Note: the PDK is modified. The flow below ran on IHP SG13G2 with a modified .lib file, in which the cells' delays, pin capacitances and power were randomly rescaled. The results are therefore not those of the original IHP SG13G2. The other PDK files (.lef, .gds, wire RC) are unchanged.

### config.mk
export PLATFORM = ihp-sg13g2
export DESIGN_NAME = if_fetch_unit
export DESIGN_NICKNAME = d
export VERILOG_FILES = /design/src/rtl/if_fetch_unit.sv
export SDC_FILE = /design/constraint.sdc
export NUM_CORES = 1
export LEC_CHECK = 0
export CORE_UTILIZATION = 35
export DETAILED_ROUTE_END_ITERATION = 10
export DONT_BUFFER_PORTS = 1
export LIB_FILES = /design/modified/sg13g2_stdcell_typ_1p20V_25C.lib
export PLACE_DENSITY = 0.47
export SYNTH_ARGS = -nofsm -noshare
export SYNTH_HDL_FRONTEND = slang
export SYNTH_SLANG_ARGS = --single-unit
### constraint.sdc
create_clock -name clk -period 1 [get_ports clk]
set_clock_uncertainty 0.1 [all_clocks]
set_input_delay 0.1 -clock clk [delete_from_list [all_inputs] [get_ports clk]]
set_output_delay 0.1 -clock clk [all_outputs]
set_load 0.01 [all_outputs]
### src/rtl/if_fetch_unit.sv
// if_fetch_unit: instruction-fetch stage. It owns the PC and drives the address
// of the combinational instruction memory. Each returned word is buffered with
// its PC in a small FIFO, and the FIFO head is offered to decode over valid/ready.
// Optional feature macro: FETCH_MISALIGN_EN. When it is defined, a push from a
// misaligned PC enqueues a NOP tagged with out_misalign=1 and halts fetch until
// the next redirect or reset. When it is undefined, loaded PCs are forced word-aligned.
module if_fetch_unit #(
  parameter logic [31:0] RESET_PC   = 32'h0000_0000,
  parameter int          FIFO_DEPTH = 2
) (
  input  logic        clk,
  input  logic        rst,
  output logic [31:0] imem_addr,
  input  logic [31:0] imem_inst,
  input  logic        redirect_valid,
  input  logic [31:0] redirect_pc,
  output logic        out_valid,
  input  logic        out_ready,
  output logic [31:0] out_inst,
  output logic [31:0] out_pc,
  output logic [31:0] out_pc4
`ifdef FETCH_MISALIGN_EN
  ,
  output logic        out_misalign
`endif
);

  localparam int              PW      = $clog2(FIFO_DEPTH);
  localparam int              CW      = PW + 1;
  localparam logic [CW-1:0]   DEPTH_C = CW'(FIFO_DEPTH);
  localparam logic [31:0]     NOP     = 32'h0000_0013;

`ifdef FETCH_MISALIGN_EN
  localparam logic [31:0] RESET_PC_LD = RESET_PC;
`else
  localparam logic [31:0] RESET_PC_LD = RESET_PC & 32'hFFFF_FFFC;
`endif

  logic [31:0]   pc;
  logic [PW-1:0] head;
  logic [PW-1:0] tail;
  logic [CW-1:0] count;
  logic [31:0]   buf_inst [FIFO_DEPTH];
  logic [31:0]   buf_pc   [FIFO_DEPTH];
  logic [31:0]   redirect_ld;
  logic [31:0]   wr_inst;
  logic          pop;
  logic          push;
  logic          halted;

`ifdef FETCH_MISALIGN_EN
  logic buf_mis [FIFO_DEPTH];
  logic halt;
  logic wr_mis;

  assign redirect_ld = redirect_pc;
  assign wr_mis      = (pc[1:0] != 2'b00);
  assign wr_inst     = wr_mis ? NOP : imem_inst;
  assign halted      = halt;
`else
  assign redirect_ld = redirect_pc & 32'hFFFF_FFFC;
  assign wr_inst     = imem_inst;
  assign halted      = 1'b0;
`endif

  assign imem_addr = pc;
  assign out_valid = (count != '0);
  assign pop       = out_valid & out_ready;
  assign push      = ~redirect_valid & ~halted & ((count < DEPTH_C) | pop);

  // PC, FIFO pointers and occupancy; a redirect flushes and cancels that cycle's pop/push
  always_ff @(posedge clk) begin
    if (rst) begin
      pc    <= RESET_PC_LD;
      head  <= '0;
      tail  <= '0;
      count <= '0;
    end else if (redirect_valid) begin
      pc    <= redirect_ld;
      head  <= '0;
      tail  <= '0;
      count <= '0;
    end else begin
      if (push) begin
        pc   <= pc + 32'd4;
        tail <= tail + PW'(1);
      end
      if (pop) begin
        head <= head + PW'(1);
      end
      case ({push, pop})
        2'b10:   count <= count + CW'(1);
        2'b01:   count <= count - CW'(1);
        default: count <= count;
      endcase
    end
  end

  // Entry storage; only pointers/count need reset since occupancy gates all reads
  always_ff @(posedge clk) begin
    if (push & ~rst) begin
      buf_inst[tail] <= wr_inst;
      buf_pc[tail]   <= pc;
`ifdef FETCH_MISALIGN_EN
      buf_mis[tail]  <= wr_mis;
`endif
    end
  end

`ifdef FETCH_MISALIGN_EN
  // Halt latch: set by a misaligned push, cleared only by reset or redirect
  always_ff @(posedge clk) begin
    if (rst || redirect_valid) begin
      halt <= 1'b0;
    end else if (push && wr_mis) begin
      halt <= 1'b1;
    end
  end

  assign out_misalign = out_valid ? buf_mis[head] : 1'b0;
`endif

  assign out_inst = out_valid ? buf_inst[head] : NOP;
  assign out_pc   = out_valid ? buf_pc[head]   : 32'h0000_0000;
  assign out_pc4  = out_pc + 32'd4;

endmodule

### ihp-sg13g2_excerpts/config.mk
# Excerpt of ihp-sg13g2/config.mk
# The design's config.mk overrides what is set with ?=.
export DONT_USE_CELLS += \
sg13g2_lgcp_1 \
sg13g2_sighold \
sg13g2_slgcp_1 \
sg13g2_dfrbp_2
export IO_PLACER_V ?= Metal2
export IO_PLACER_H ?= Metal3
export CORE_MARGIN ?= 17.5
export PLACE_DENSITY ?= 0.65
export MIN_ROUTING_LAYER    ?= Metal2
export MAX_ROUTING_LAYER    ?= Metal5
### ihp-sg13g2_excerpts/tech.lef
# Excerpt of ihp-sg13g2/lef/sg13g2_tech.lef
LAYER Metal1
  TYPE ROUTING ;
  DIRECTION HORIZONTAL ;
  PITCH 0.42 ;
  WIDTH 0.16 ;
END Metal1
LAYER Metal2
  TYPE ROUTING ;
  DIRECTION VERTICAL ;
  PITCH 0.48 ;
  WIDTH 0.20 ;
END Metal2
LAYER Metal3
  TYPE ROUTING ;
  DIRECTION HORIZONTAL ;
  PITCH 0.42 ;
  WIDTH 0.20 ;
END Metal3
LAYER Metal4
  TYPE ROUTING ;
  DIRECTION VERTICAL ;
  PITCH 0.48 ;
  WIDTH 0.20 ;
END Metal4
LAYER Metal5
  TYPE ROUTING ;
  DIRECTION HORIZONTAL ;
  PITCH 0.42 ;
  WIDTH 0.20 ;
END Metal5
# Excerpt of ihp-sg13g2/lef/sg13g2_stdcell.lef
SITE CoreSite
  CLASS CORE ;
  SIZE 0.48 BY 3.78 ;
END CoreSite
### ihp-sg13g2_excerpts/setRC.tcl
# Excerpt of ihp-sg13g2/setRC.tcl
# kohm/um and pF/um, for estimates until the routed wires are extracted.
set_layer_rc -layer Metal2 -resistance 2.53519E-03 -capacitance 1.69121E-04
set_layer_rc -layer Metal3 -resistance 1.54329E-03 -capacitance 1.82832E-04
set_layer_rc -layer Metal4 -resistance 6.31424E-04 -capacitance 1.66454E-04
set_layer_rc -layer Metal5 -resistance 6.84051E-04 -capacitance 8.57431E-05
set_wire_rc -signal -resistance 2.07259E-03 -capacitance 1.73072E-04
set_wire_rc -clock -resistance 2.48603E-03 -capacitance 1.44812E-04
### ihp-sg13g2_excerpts/modified/cells.lib
/* modified .lib: these are not the original PDK's values */
/* Excerpt of the modified library that the flow read. It holds, for a selection of cell families,
   the type with the most total area after synthesis (run 1). Some cells of the worst setup path
   after layout (run 1) are included. Delay tables are given for some arcs of that path, cut to the
   rows and columns near its slews and loads. Where several tables fit an arc's edges, the slowest
   sets its delay; tables that set no delay on this path are left out. Further tables are examples,
   with their first few index points only. Everything else is left out. */
/* /design/modified/sg13g2_stdcell_typ_1p20V_25C.lib (modified) */
library (sg13g2_stdcell_typ_1p20V_25C) {
  delay_model : table_lookup;
  capacitive_load_unit (1,pf);
  leakage_power_unit : "1pW";
  time_unit : "1ns";
  voltage_unit : "1V";
  nom_voltage : 1.2;
  power_lut_template (POWER_7x7ds1) {
    variable_1 : input_transition_time;
    variable_2 : total_output_net_capacitance;
  }
  lu_table_template (TIMING_DELAY_7x7ds1) {
    variable_1 : input_net_transition;
    variable_2 : total_output_net_capacitance;
  }
  power_lut_template (passive_POWER_7x1ds1) {
    variable_1 : input_transition_time;
  }
  cell (sg13g2_a21oi_1) {
    area : 9.072;
    cell_leakage_power : 267.876;
    pin (Y) {
      direction : "output";
      function : "!((A1*A2)+B1)";
      max_capacitance : 0.3;
    }
    pin (A1) {
      direction : "input";
      capacitance : 0.00367698;
    }
    pin (A2) {
      direction : "input";
      capacitance : 0.00372038;
    }
    pin (B1) {
      direction : "input";
      capacitance : 0.00351151;
    }
  }
  cell (sg13g2_a221oi_1) {
    area : 14.5152;
    pin (Y) {
      direction : "output";
      function : "!((A1*A2)+(B1*B2)+C1)";
      max_capacitance : 0.3;
      timing () {
        related_pin : "B1";
        timing_sense : negative_unate;
        timing_type : combinational;
        when : "(A1 * !A2 * B2 * !C1)";
        cell_rise (TIMING_DELAY_7x7ds1) {
          index_1 ("0.0186, 0.0966");
          index_2 ("0.001, 0.0234");
          values ( \
            "0.0496265, 0.154041", \
            "0.0634946, 0.169494" \
          );
        }
      }
    }
    pin (A1) {
      direction : "input";
      capacitance : 0.00361919;
    }
    pin (A2) {
      direction : "input";
      capacitance : 0.00366301;
    }
    pin (B1) {
      direction : "input";
      capacitance : 0.00356793;
    }
    pin (B2) {
      direction : "input";
      capacitance : 0.00368512;
    }
    pin (C1) {
      direction : "input";
      capacitance : 0.0034842;
    }
  }
  cell (sg13g2_and2_1) {
    area : 9.072;
    cell_leakage_power : 189.902;
    pin (X) {
      direction : "output";
      function : "(A*B)";
      max_capacitance : 0.3;
      timing () {
        related_pin : "A";
        timing_sense : positive_unate;
        timing_type : combinational;
        cell_rise (TIMING_DELAY_7x7ds1) {
          index_1 ("0.0186, 0.0966, 0.174");
          index_2 ("0.001, 0.0234, 0.039");
          values ( \
            "0.0358006, 0.0729443, 0.0965439", \
            "0.0531831, 0.0908523, 0.114411", \
            "0.0645899, 0.102705, 0.126386" \
          );
        }
      }
    }
    pin (A) {
      direction : "input";
      capacitance : 0.00261884;
    }
    pin (B) {
      direction : "input";
      capacitance : 0.0026122;
    }
  }
  cell (sg13g2_buf_1) {
    area : 7.2576;
    cell_leakage_power : 146.722;
    pin (X) {
      direction : "output";
      function : "A";
      max_capacitance : 0.3;
    }
    pin (A) {
      direction : "input";
      capacitance : 0.00298767;
    }
  }
  cell (sg13g2_buf_4) {
    area : 14.5152;
    pin (X) {
      direction : "output";
      function : "A";
      max_capacitance : 1.2;
      timing () {
        related_pin : "A";
        timing_sense : positive_unate;
        timing_type : combinational;
        cell_fall (TIMING_DELAY_7x7ds1) {
          index_1 ("0.0186, 0.0966");
          index_2 ("0.001, 0.0936");
          values ( \
            "0.0437112, 0.0886522", \
            "0.0698916, 0.115539" \
          );
        }
      }
    }
    pin (A) {
      direction : "input";
      capacitance : 0.00488684;
    }
  }
  cell (sg13g2_dfrbpq_1) {
    area : 48.9888;
    cell_leakage_power : 949.56;
    pin (Q) {
      direction : "output";
      function : "IQ";
      max_capacitance : 0.3;
    }
    pin (CLK) {
      direction : "input";
      capacitance : 0.00351749;
      internal_power () {
        rise_power (passive_POWER_7x1ds1) {
          index_1 ("0.0186, 0.0966, 0.174");
          values ( \
            "0.00983165, 0.00948784, 0.00951134" \
          );
        }
      }
    }
    pin (D) {
      direction : "input";
      capacitance : 0.00180292;
    }
    pin (RESET_B) {
      direction : "input";
      capacitance : 0.00646006;
    }
    ff (IQ,IQN) {
      clear : "RESET_B'";
      clocked_on : "CLK";
      next_state : "D";
    }
  }
  cell (sg13g2_dfrbpq_2) {
    area : 50.8032;
    pin (Q) {
      direction : "output";
      function : "IQ";
      max_capacitance : 0.6;
      timing () {
        related_pin : "CLK";
        timing_sense : non_unate;
        timing_type : rising_edge;
        cell_rise (TIMING_DELAY_7x7ds1) {
          index_1 ("0.0186, 0.0966, 0.174");
          index_2 ("0.0468, 0.078");
          values ( \
            "0.133977, 0.15837", \
            "0.155, 0.179374", \
            "0.169375, 0.193727" \
          );
        }
      }
    }
    pin (CLK) {
      direction : "input";
      capacitance : 0.00352941;
    }
    pin (D) {
      direction : "input";
      capacitance : 0.00180757;
    }
    pin (RESET_B) {
      direction : "input";
      capacitance : 0.00651601;
    }
    ff (IQ,IQN) {
      clear : "RESET_B'";
      clocked_on : "CLK";
      next_state : "D";
    }
  }
  cell (sg13g2_inv_1) {
    area : 5.4432;
    cell_leakage_power : 119.706;
    pin (Y) {
      direction : "output";
      function : "!(A)";
      max_capacitance : 0.3;
      timing () {
        related_pin : "A";
        timing_sense : negative_unate;
        timing_type : combinational;
        cell_rise (TIMING_DELAY_7x7ds1) {
          index_1 ("0.0186, 0.0966");
          index_2 ("0.001, 0.0234");
          values ( \
            "0.0143953, 0.0594278", \
            "0.0278834, 0.0891653" \
          );
        }
      }
    }
    pin (A) {
      direction : "input";
      capacitance : 0.00329757;
    }
  }
  cell (sg13g2_mux2_1) {
    area : 18.144;
    cell_leakage_power : 367.045;
    pin (X) {
      direction : "output";
      function : "(!S*A0)+(S*A1)";
      max_capacitance : 0.3;
      timing () {
        related_pin : "A0";
        timing_sense : positive_unate;
        timing_type : combinational;
        cell_rise (TIMING_DELAY_7x7ds1) {
          index_1 ("0.0186, 0.0966");
          index_2 ("0.001, 0.0234, 0.039");
          values ( \
            "0.0536561, 0.101618, 0.131766", \
            "0.0777754, 0.125964, 0.156177" \
          );
        }
      }
      internal_power () {
        related_pin : "S";
        rise_power (POWER_7x7ds1) {
          index_1 ("0.0186, 0.0966, 0.174");
          index_2 ("0.001, 0.0234");
          values ( \
            "0.008986, 0.0093628", \
            "0.00889558, 0.00925326", \
            "0.00886469, 0.00915228" \
          );
        }
      }
    }
    pin (A0) {
      direction : "input";
      capacitance : 0.00300299;
    }
    pin (A1) {
      direction : "input";
      capacitance : 0.00311538;
    }
    pin (S) {
      direction : "input";
      capacitance : 0.00545433;
    }
  }
  cell (sg13g2_nand2_1) {
    area : 7.2576;
    cell_leakage_power : 119.431;
    pin (Y) {
      direction : "output";
      function : "!(A*B)";
      max_capacitance : 0.3;
      internal_power () {
        related_pin : "B";
        rise_power (POWER_7x7ds1) {
          index_1 ("0.0186, 0.0966");
          index_2 ("0.001, 0.0234, 0.039");
          values ( \
            "0.00191815, 0.00206323, 0.00203896", \
            "0.00176814, 0.00192937, 0.00193448" \
          );
        }
      }
    }
    pin (A) {
      direction : "input";
      capacitance : 0.0041846;
    }
    pin (B) {
      direction : "input";
      capacitance : 0.00431827;
    }
  }
  cell (sg13g2_nand4_1) {
    area : 10.8864;
    pin (Y) {
      direction : "output";
      function : "!(A*B*C*D)";
      max_capacitance : 0.3;
      timing () {
        related_pin : "B";
        timing_sense : negative_unate;
        timing_type : combinational;
        cell_fall (TIMING_DELAY_7x7ds1) {
          index_1 ("0.0186, 0.0966");
          index_2 ("0.001, 0.0234");
          values ( \
            "0.0434462, 0.152011", \
            "0.0592337, 0.171547" \
          );
        }
      }
    }
    pin (A) {
      direction : "input";
      capacitance : 0.00416299;
    }
    pin (B) {
      direction : "input";
      capacitance : 0.00436499;
    }
    pin (C) {
      direction : "input";
      capacitance : 0.00439215;
    }
    pin (D) {
      direction : "input";
      capacitance : 0.00434904;
    }
  }
  cell (sg13g2_nor3_1) {
    area : 9.072;
    cell_leakage_power : 217.743;
    pin (Y) {
      direction : "output";
      function : "!(A+B+C)";
      max_capacitance : 0.3;
    }
    pin (A) {
      direction : "input";
      capacitance : 0.00415515;
    }
    pin (B) {
      direction : "input";
      capacitance : 0.00417072;
    }
    pin (C) {
      direction : "input";
      capacitance : 0.00400029;
    }
  }
  cell (sg13g2_nor4_2) {
    area : 21.7728;
    pin (Y) {
      direction : "output";
      function : "!(A+B+C+D)";
      max_capacitance : 0.6;
      timing () {
        related_pin : "C";
        timing_sense : negative_unate;
        timing_type : combinational;
        cell_rise (TIMING_DELAY_7x7ds1) {
          index_1 ("0.0186, 0.0966, 0.174");
          index_2 ("0.001, 0.0468");
          values ( \
            "0.0677023, 0.271214", \
            "0.0852221, 0.290545", \
            "0.0969992, 0.308519" \
          );
        }
      }
    }
    pin (A) {
      direction : "input";
      capacitance : 0.00794725;
    }
    pin (B) {
      direction : "input";
      capacitance : 0.00788968;
    }
    pin (C) {
      direction : "input";
      capacitance : 0.00782744;
    }
    pin (D) {
      direction : "input";
      capacitance : 0.00763688;
    }
  }
  cell (sg13g2_o21ai_1) {
    area : 9.072;
    cell_leakage_power : 315.334;
    pin (Y) {
      direction : "output";
      function : "!((A1+A2)*B1)";
      max_capacitance : 0.3;
      timing () {
        related_pin : "A1";
        timing_sense : negative_unate;
        timing_type : combinational;
        cell_rise (TIMING_DELAY_7x7ds1) {
          index_1 ("0.0186, 0.0966");
          index_2 ("0.001, 0.0234, 0.039");
          values ( \
            "0.0380997, 0.127467, 0.188661", \
            "0.0543485, 0.145938, 0.207293" \
          );
        }
      }
    }
    pin (A1) {
      direction : "input";
      capacitance : 0.00455159;
    }
    pin (A2) {
      direction : "input";
      capacitance : 0.00450981;
    }
    pin (B1) {
      direction : "input";
      capacitance : 0.004333;
    }
  }
  cell (sg13g2_or3_1) {
    area : 12.7008;
    cell_leakage_power : 258.477;
    pin (X) {
      direction : "output";
      function : "(A+B+C)";
      max_capacitance : 0.3;
      timing () {
        related_pin : "A";
        timing_sense : positive_unate;
        timing_type : combinational;
        cell_rise (TIMING_DELAY_7x7ds1) {
          index_1 ("0.0186, 0.0966");
          index_2 ("0.001, 0.0234, 0.039");
          values ( \
            "0.0374427, 0.0766743, 0.102026", \
            "0.0611564, 0.100617, 0.125945" \
          );
        }
      }
    }
    pin (A) {
      direction : "input";
      capacitance : 0.00262017;
    }
    pin (B) {
      direction : "input";
      capacitance : 0.00255291;
    }
    pin (C) {
      direction : "input";
      capacitance : 0.00242711;
    }
  }
  cell (sg13g2_tiehi) {
    area : 7.2576;
    cell_leakage_power : 80.1312;
    pin (L_HI) {
      direction : "output";
      function : "1";
    }
  }
  cell (sg13g2_xnor2_1) {
    area : 14.5152;
    cell_leakage_power : 422.644;
    pin (Y) {
      direction : "output";
      function : "!(A^B)";
      max_capacitance : 0.3;
    }
    pin (A) {
      direction : "input";
      capacitance : 0.00590288;
    }
    pin (B) {
      direction : "input";
      capacitance : 0.00534273;
    }
  }
  cell (sg13g2_xor2_1) {
    area : 14.5152;
    pin (X) {
      direction : "output";
      function : "(A^B)";
      max_capacitance : 0.3;
      timing () {
        related_pin : "B";
        timing_sense : positive_unate;
        timing_type : combinational;
        when : "!A";
        cell_rise (TIMING_DELAY_7x7ds1) {
          index_1 ("0.0186, 0.0966");
          index_2 ("0.001, 0.0234");
          values ( \
            "0.0553955, 0.150477", \
            "0.0785702, 0.175259" \
          );
        }
      }
    }
    pin (A) {
      direction : "input";
      capacitance : 0.00603253;
    }
    pin (B) {
      direction : "input";
      capacitance : 0.00539239;
    }
  }
}
# results with the modified .lib
* Cells and area after synthesis (run 1), for the excerpt's cell types
Instances and area:
- dfrbpq_1 | count 159, area 7789.2 um^2
- mux2_1 | count 128, area 2322.4 um^2
- nand2_1 | count 94, area 682.2 um^2
- a21oi_1 | count 66, area 598.8 um^2
- xnor2_1 | count 29, area 420.9 um^2
- xor2_1 | count 20, area 290.3 um^2
- o21ai_1 | count 28, area 254.0 um^2
- buf_1 | count 34, area 246.8 um^2
- nor3_1 | count 22, area 199.6 um^2
- and2_1 | count 20, area 181.4 um^2
- inv_1 | count 26, area 141.5 um^2
- nand4_1 | count 11, area 119.8 um^2
- a221oi_1 | count 8, area 116.1 um^2
- buf_4 | count 7, area 101.6 um^2
- nor4_2 | count 4, area 87.1 um^2
- or3_1 | count 2, area 25.4 um^2
- tiehi | count 1, area 7.3 um^2
- types not in the excerpt (20) | count 183, area 1856.1 um^2
- total | count 842, area 15440.5 um^2

* Cell delays on the worst setup path of the routed design (run 1)
With extracted wires. A load is pins plus wire; the timer also models wire resistance, so a delay can differ from the table's value at that load.
Launch: path type register -> output, launch clock arrival 0.2648 ns
Arcs:
- dfrbpq_2 | pins CLK->Q, edges rise->rise, wire delay to the input 0.0000 ns, slew at the input 0.0188 ns, fanout 8, load capacitance 0.0653 pF, cell delay 0.1478 ns
- buf_4 | pins A->X, edges rise->rise, wire delay to the input 0.0010 ns, slew at the input 0.0776 ns, fanout 6, load capacitance 0.0341 pF, cell delay 0.0907 ns
- nand3_1 | pins A->Y, edges rise->fall, wire delay to the input 0.0003 ns, slew at the input 0.0354 ns, fanout 1, load capacitance 0.0044 pF, cell delay 0.0428 ns
- a221oi_1 | pins B1->Y, edges fall->rise, wire delay to the input 0.0000 ns, slew at the input 0.0374 ns, fanout 1, load capacitance 0.0093 pF, cell delay 0.0916 ns
- buf_2 | pins A->X, edges rise->rise, wire delay to the input 0.0001 ns, slew at the input 0.0926 ns, fanout 3, load capacitance 0.0172 pF, cell delay 0.0816 ns
- nand4_1 | pins B->Y, edges rise->fall, wire delay to the input 0.0002 ns, slew at the input 0.0330 ns, fanout 1, load capacitance 0.0051 pF, cell delay 0.0662 ns
- buf_4 | pins A->X, edges fall->fall, wire delay to the input 0.0000 ns, slew at the input 0.0607 ns, fanout 5, load capacitance 0.0336 pF, cell delay 0.0735 ns
- nor4_2 | pins C->Y, edges fall->rise, wire delay to the input 0.0005 ns, slew at the input 0.0280 ns, fanout 1, load capacitance 0.0126 pF, cell delay 0.1213 ns
- buf_2 | pins A->X, edges rise->rise, wire delay to the input 0.0003 ns, slew at the input 0.1244 ns, fanout 1, load capacitance 0.0143 pF, cell delay 0.0861 ns
- xor2_1 | pins B->X, edges rise->rise, wire delay to the input 0.0003 ns, slew at the input 0.0302 ns, fanout 1, load capacitance 0.0056 pF, cell delay 0.0784 ns
- buf_2 | pins A->X, edges rise->rise, wire delay to the input 0.0000 ns, slew at the input 0.0549 ns, fanout 1, load capacitance 0.0122 pF, cell delay 0.0635 ns
At the end point: arrival time 1.2112 ns, data required time 0.8000 ns, setup slack -0.4112 ns

# results with the modified .lib
==> results.toml, run 1 <==
[routing]
routedWlPerCell_microns = 27.0
wl_microns = 35800
drtPass1Iterations = 4
vias = 6969
drtIter0Drc = 349
ant_nets = 0
drc_errors = 0
vias_per_cell = 5.25

[sta]
drv_fanout = 1
period_share_pct = 141
rsz0062_at_grt = "yes"
slew_viol_final = 0
fin_crit_ps = 1410
max_clock_freq_mhz = 709
worst_slack_ps = -411
setup_viol = 54
slew-limit-headroom_pct = 93.0
tns_ps = -9290
tightest_slew_ps = 176
finalHoldViolCount = 0

[placement]
routabilityCongestion = 0.536
hpwl_microns = 27400
numPortBuffers = 0
pre_cts_slack_ps = -136

[synthesis]
seq_area_frac_synth_pct = 50.4
ys_warn_count = 1
synth_most_common_cell = "dfrbpq_1"
synthTopCellsByArea = "dfrbpq_1, mux2_1, nand2_1, a21oi_1, nand2b_1"
synth_ff_type = "dfrbpq_1"
yosysTopAreaCell = "dfrbpq_1"
synthDistinctLibCells = 37
avgSynthCellArea_sq_um = 18.3
netlist_instances = 842
synth_commonest_cells = "dfrbpq_1, mux2_1, nand2_1, a21oi_1, nand2b_1"
netlist_area_sq_um = 15400
synth_seq_cells = 159
synth_top_area_share_pct = 50.4

[worst_hold_path]
hold_path_depth = 4
worst_hold_path.endpoint = "buf_pc[1][20]$_DFFE_PP_"
hp-start = "out_ready"
hp-class = "in2reg"

[final_layout]
finalNetCount = 1395
area_delta_synth_final_pct = 43.8
antennaDiodeCount = 0
post-route-util_pct = 50.9
drive_gt1_share_pct = 20.8
fillers = 2464

[global_route]
grt_pass1_wl_microns = 53100
antenna_found_initial = 0
grtUsagemetal2_pct = 17.3
use_metal4_pct = 0
grt_busiest_layer = "Metal2"
grt_pass1_vias = 7452
track_usage_pct = 7.75
grt_remaining_overflow = 0
grt_max_degree = 29
gr-usage-metal3_pct = 14.0

[clocking]
clockRootBuffer = "buf_8"
cts_sinks = 159
cts_buffers = 49
clkLatencyLatePin_ps = 290
clkTransAtPathRegs_ps = 20
htreeDepth = 5
cts_tree = "built"
clock_path_buffers = 3

[setup_path]
cp_cell_sequence = "buf_4 -> nand3_1 -> a221oi_1 -> buf_2 -> nand4_1 -> buf_4 -> nor4_2 -> buf_2 -> xor2_1 -> buf_2"
critical_path.startpoint_type = "register"
r2r_end = "imem_addr[22]$_SDFFE_PP0P_"
critPathArrivalTime_ps = 1210
crit_path_max_incr_delay_ps = 150
reg2reg_slack_ps = 40
endpoint_kind = "output port"
cp_max_fo = 8
r2r-start = "count[1]$_SDFFE_PP0P_"
crit_path_top_delay_cell = "dfrbpq_2"
path_class = "reg2out"
crit_top_cell = "buf_2"
crit_family = "buffers and inverters"
critical_path_required_ps = 800
worstRegToRegCells = 8
crit_buf_inv = 5

[power]
leakage_uw = 2.15
powerDensity_nw_per_um2 = 907
ir_worst_vdd_v = 0.0196
finalPower_uw = 20100

[status]
status = "complete, but fails checks"
violations = "max-fanout violations, negative setup slack"

[die]
core_area_sq_um = 43600
start_util_pct = 35.4
die_w_microns = 245
die_h_microns = 245
boundaryPins = 197
rows = 55
dieArea_sq_um = 60000
tap_cells = 0

[job]
maxCapViolCount = 0
how the worst max path moves through the flow:
| stage | slack, ps | depth (start not counted) | from | endpoint |
|---|---|---|---|---|
| 2_1_floorplan | 20 | 8 | register | out_pc4[28] |
| 3_3_place_gp | -110 | 9 | register | out_pc4[23] |
| 3_5_place_dp | -140 | 10 | register | out_pc4[18] |
| 4_1_cts | -430 | 8 | register | out_pc4[31] |
| 5_1_grt | -470 | 9 | register | out_pc4[18] |
| 6_report | -410 | 10 | register | out_pc4[18] |
power by group:
part | total (uW) | internal [uW] | switching (uW)
registers | 9310 | 8860 | 453
logic | 2460 | 1360 | 1100
clock network | 8360 | 5730 | 2630
total | 20100 | 16000 | 4180
per-layer routing:
metal,wire length [microns],up-vias
Metal5,0,-
Metal1,-,3817
Metal4,380,0
Metal3,17800,38
Metal2,17600,3114
sequential cells by signal, summed over array words and instances, names as in the netlist, named ones only:
register and flops:
buf_inst 64, count 2, buf_pc 60, imem_addr 30, tail 1, head 1
kinds of logic (layout without fill, tap and decap cells):
| logic type | count (synthesis) | after routing | share of synthesized area, % |
|---|---|---|---|
| flip-flops | 159 | 159 | 50.4 |
| AO/OA/AOI/OAI | 104 | 104 | 6.43 |
| other | 2 | 165 | 0.0940 |
| XOR/XNOR | 49 | 49 | 4.61 |
| AND/OR/NAND/NOR | 303 | 303 | 17.9 |
| buffers and inverters | 97 | 419 | 5.50 |
| multiplexers | 128 | 128 | 15.0 |
tightest hold or removal path: cells and delay by family:
| family | cells | cell delay (ps) |
|---|---|---|
| AND/OR/NAND/NOR | 2 | 170 |
| buffers and inverters | 1 | 90 |
| AO/OA/AOI/OAI | 1 | 30 |
layout by cell type, fill, tap and decap left out, drive strengths merged, types with 3 or more instances in the layout:
master / synthesis / final
tielo: 1 / 6
xor2: 20 / 20
and3: 7 / 7
nor2: 25 / 25
a221oi: 8 / 8
inv: 26 / 26
o21ai: 28 / 28
nor3: 25 / 25
and4: 5 / 5
dfrbpq: 159 / 159
nand4: 11 / 11
and2: 20 / 20
dlygate4sd3: 0 / 75
nand3: 25 / 25
xnor2: 29 / 29
mux2: 128 / 128
tiehi: 1 / 159
a21oi: 66 / 66
nand2b: 54 / 54
nand3b: 9 / 9
nor4: 18 / 18
nand2: 96 / 96
nor2b: 3 / 3
buf: 71 / 318
final cells by class:
| class | count | area [sq um] | area share [%] |
|---|---|---|---|
| multi-input combinational | 584 | 7170 | 32.3 |
| inverter | 26 | 174 | 0.785 |
| tie | 165 | 1200 | 5.39 |
| clock buffer | 51 | 1520 | 6.85 |
| sequential | 159 | 7790 | 35.1 |
| timing repair buffer | 342 | 4340 | 19.6 |
through the flow:
step,hold slack (ps),cell area (sq um),instances
finish,27.5,22200,1327
global placement,40.4,17900,1169
detailed placement,41.1,17900,1169
global route,-24.4,22200,1327
CTS,21.4,21300,1296
floorplan,49.2,16600,1005
timing repair:
| action | in CTS | in global routing |
|---|---|---|
| gates resized for setup | 135 | 106 |
| pin swaps | 18 | 36 |
| setup endpoints to repair | 95 | 197 |
| hold endpoints to repair | 101 | 2 |
| setup buffers | 3 | 26 |
| hold buffers | 73 | 2 |
Power figures use the tool's default switching activity.
==> run 2: changes to the inputs <==
--- a/config.mk
+++ b/config.mk
@@ -5,9 +5,11 @@
 export SDC_FILE = /design/constraint.sdc
 export NUM_CORES = 1
 export LEC_CHECK = 0
+export ABC_AREA = 1
 export CORE_UTILIZATION = 35
 export DETAILED_ROUTE_END_ITERATION = 10
 export DONT_BUFFER_PORTS = 1
+export GPL_ROUTABILITY_DRIVEN = 0
 export LIB_FILES = /design/modified/sg13g2_stdcell_typ_1p20V_25C.lib
 export PLACE_DENSITY = 0.47
 export SYNTH_ARGS = -nofsm -noshare
# results with the modified .lib
==> results.toml, run 2 <==
[setup_path]
reg2reg_slack_ps = -650
cp_max_fo = 6
critPathArrivalTime_ps = 1750
critical_path_required_ps = 800
crit_path_max_incr_delay_ps = 150
crit_path_top_delay_cell = "dfrbpq_2"
critical_path.startpoint_type = "register"
r2r-start = "imem_addr[4]$_SDFFE_PP0P_"
worstRegToRegCells = 28
path_class = "reg2out"
crit_family = "simple AND/OR/NAND/NOR gates"
r2r_end = "imem_addr[6]$_SDFFE_PP0P_"
crit_buf_inv = 5
cp_cell_sequence = "buf_8 -> o21ai_1 -> a21oi_1 -> nand4_1 -> buf_2 -> nor2b_2 -> nand4_1 -> nor2b_2 -> nand4_1 -> buf_2 -> nor2b_2 -> nand4_1 -> nor2b_2 -> nand4_1 -> buf_2 -> nor2b_2 -> nand4_1 -> buf_1 -> nor2b_2"
endpoint_kind = "output port"

[synthesis]
synth_most_common_cell = "o21ai_1"
netlist_instances = 972
yosysTopAreaCell = "dfrbpq_1"
synthSimpleGateAreaFrac_pct = 15.1
avgSynthCellArea_sq_um = 15.1
synth_seq_cells = 159
synth_comb_area_leader = "compound AO/OA/AOI/OAI gates"
ys_warn_count = 1
netlist_area_sq_um = 14700
synthDistinctLibCells = 29
synth_top_area_share_pct = 53.1
synth_commonest_cells = "o21ai_1, nand2_1, dfrbpq_1, inv_1, a21oi_1"
seq_area_frac_synth_pct = 53.1
yosys-mux-area-fraction_pct = 0
synth_ff_type = "dfrbpq_1"
synthTopCellsByArea = "dfrbpq_1, o21ai_1, nand2_1, a21oi_1, inv_1"
synth-xor-area-share_pct = 2.87
synth-compound-area-share_pct = 20.1

[sta]
max_clock_freq_mhz = 513
rsz0062_at_grt = "yes"
tns_ps = -30740
slew_viol_final = 0
slew-limit-headroom_pct = 91.6
hold_ws_ps = 50.6
tightest_slew_ps = 210
finalHoldViolCount = 0
setup_viol = 102
fin_crit_ps = 1950
period_share_pct = 195
drv_fanout = 1
worst_slack_ps = -949

[final_layout]
drive_gt1_share_pct = 18.2
final_common_cell = "o21ai_1"
seq_area_sq_um = 7800
final_cell_mix = "o21ai_1, buf_1, nand2_1"
final_cell_area_sq_um = 21900
largest_register_ffs = 64
area_delta_synth_final_pct = 49.3
antennaDiodeCount = 0
multi_input_area_sq_um = 5880
fillers = 2316
finalNetCount = 1572
regMostFlops = "buf_inst"

[die]
tap_cells = 0
core_area_sq_um = 40900
die_w_microns = 240
start_util_pct = 35.9
die_h_microns = 240
boundaryPins = 197
rows = 53
dieArea_sq_um = 57400

[power]
ir_worst_vdd_v = 0.0199
finalPower_uw = 19500
leakage_uw = 1.95
sw_frac_of_total_pct = 21.2
combPwrFrac_pct = 10.4
powerDensity_nw_per_um2 = 889
clockPowerShare_pct = 43.1
p_int_uw = 15300
seqPwrFrac_pct = 46.5
p_switching_uw = 4130

[job]
maxCapViolCount = 0

[routing]
drtPass1Iterations = 6
ant_nets = 0
vias = 7772
wl_microns = 36200
wl_metal3_microns = 16900
drtIter0Drc = 251
drc_errors = 0
wl_metal2_microns = 18800
vias_per_cell = 5.16
routedWlPerCell_microns = 24.1
wl_metal4_microns = 445

[global_route]
antenna_found_initial = 0
track_usage_pct = 8.10
grt_pass1_wl_microns = 53700
grt_remaining_overflow = 0
grt_max_degree = 32
grt_pass1_vias = 7925

[worst_hold_path]
hp-class = "in2reg"
hp-start = "redirect_pc[6]"
hold_path_depth = 3
worst_hold_path.endpoint = "imem_addr[6]$_SDFFE_PP0P_"

[clocking]
htreeDepth = 5
cts_sinks = 159
clkLatencyLatePin_ps = 280
clkTransAtPathRegs_ps = 20
cts_buffers = 49
cts_tree = "built"
clockRootBuffer = "buf_8"
clock_path_buffers = 3

[placement]
hpwl_microns = 26600
numPortBuffers = 0
place_area_sq_um = 17500

[status]
violations = "max-fanout violations, negative setup slack"
status = "complete, but fails checks"
## run 2: repair_timing
| action | in CTS | in global routing |
|---|---|---|
| gates resized for setup | 157 | 67 |
| pin swaps | 17 | 27 |
| cloned | 0 | 0 |
| setup endpoints to repair | 101 | 225 |
| hold buffers | 66 | 1 |
| setup buffers | 47 | 60 |
| endpoints found under the hold margin | 99 | 1 |
## run 2: how the worst max path moves through the flow
stage | to | slack (ps) | cells past startpoint
detailed placement | out_pc4[30] | -700 | 17
finish | out_pc4[29] | -950 | 19
CTS | out_pc4[30] | -980 | 18
global route | out_pc4[29] | -1120 | 21
global placement | out_pc4[29] | -650 | 19
floorplan | out_pc4[28] | -770 | 20
## run 2: final cells by class
cell class / instances / area share (%)
Tie cell: 165 / 5.47
Sequential cell: 159 / 35.6
Multi-Input combinational cell: 617 / 26.8
Timing Repair Buffer: 383 / 21.8
Clock buffer: 52 / 6.98
Inverter: 129 / 3.29
## run 2: cell families after synthesis
| family | count (synthesis) |
|---|---|
| XOR/XNOR | 29 |
| AO/OA/AOI/OAI | 316 |
| buffers and inverters | 194 |
| other | 2 |
| AND/OR/NAND/NOR | 272 |
| flip-flops | 159 |
## run 2: metal layers
layer	up-vias	track usage, %	share of wire [%]
Metal1	4248	-	-
Metal2	3451	18.9	52
Metal3	71	13.9	47
Metal4	2	0	1.2
Metal5	-	0	0.011
## run 2: metrics by stage
step / worst slack (ps) / instances / utilization [%]
2_1_floorplan: -771 / 1135 / -
3_3_place_gp: -646 / 1311 / 42.7
3_5_place_dp: -703 / 1311 / 42.7
4_1_cts: -984 / 1463 / 51.9
5_1_grt: -1120 / 1505 / 53.6
6_report: -949 / 1505 / 53.6
## run 2: worst reg2reg max path, delay by kind of cell (launching register included)
kind                   cells  stage delay, ps
AOI/OAI and AO/OA          2              90
buffers and inverters     24            1140
DFF                        1             110
and+or+nand+nor            2             140
## run 2: power by group through the flow
stage	Sequential, uW	Clock, uW	Combinational [uW]
2_1_floorplan	9020	0	1010
3_3_place_gp	9070	0	1500
3_5_place_dp	9080	0	1520
4_1_cts	9040	8510	1940
5_1_grt	9110	8810	2260
6_report	9040	8390	2030
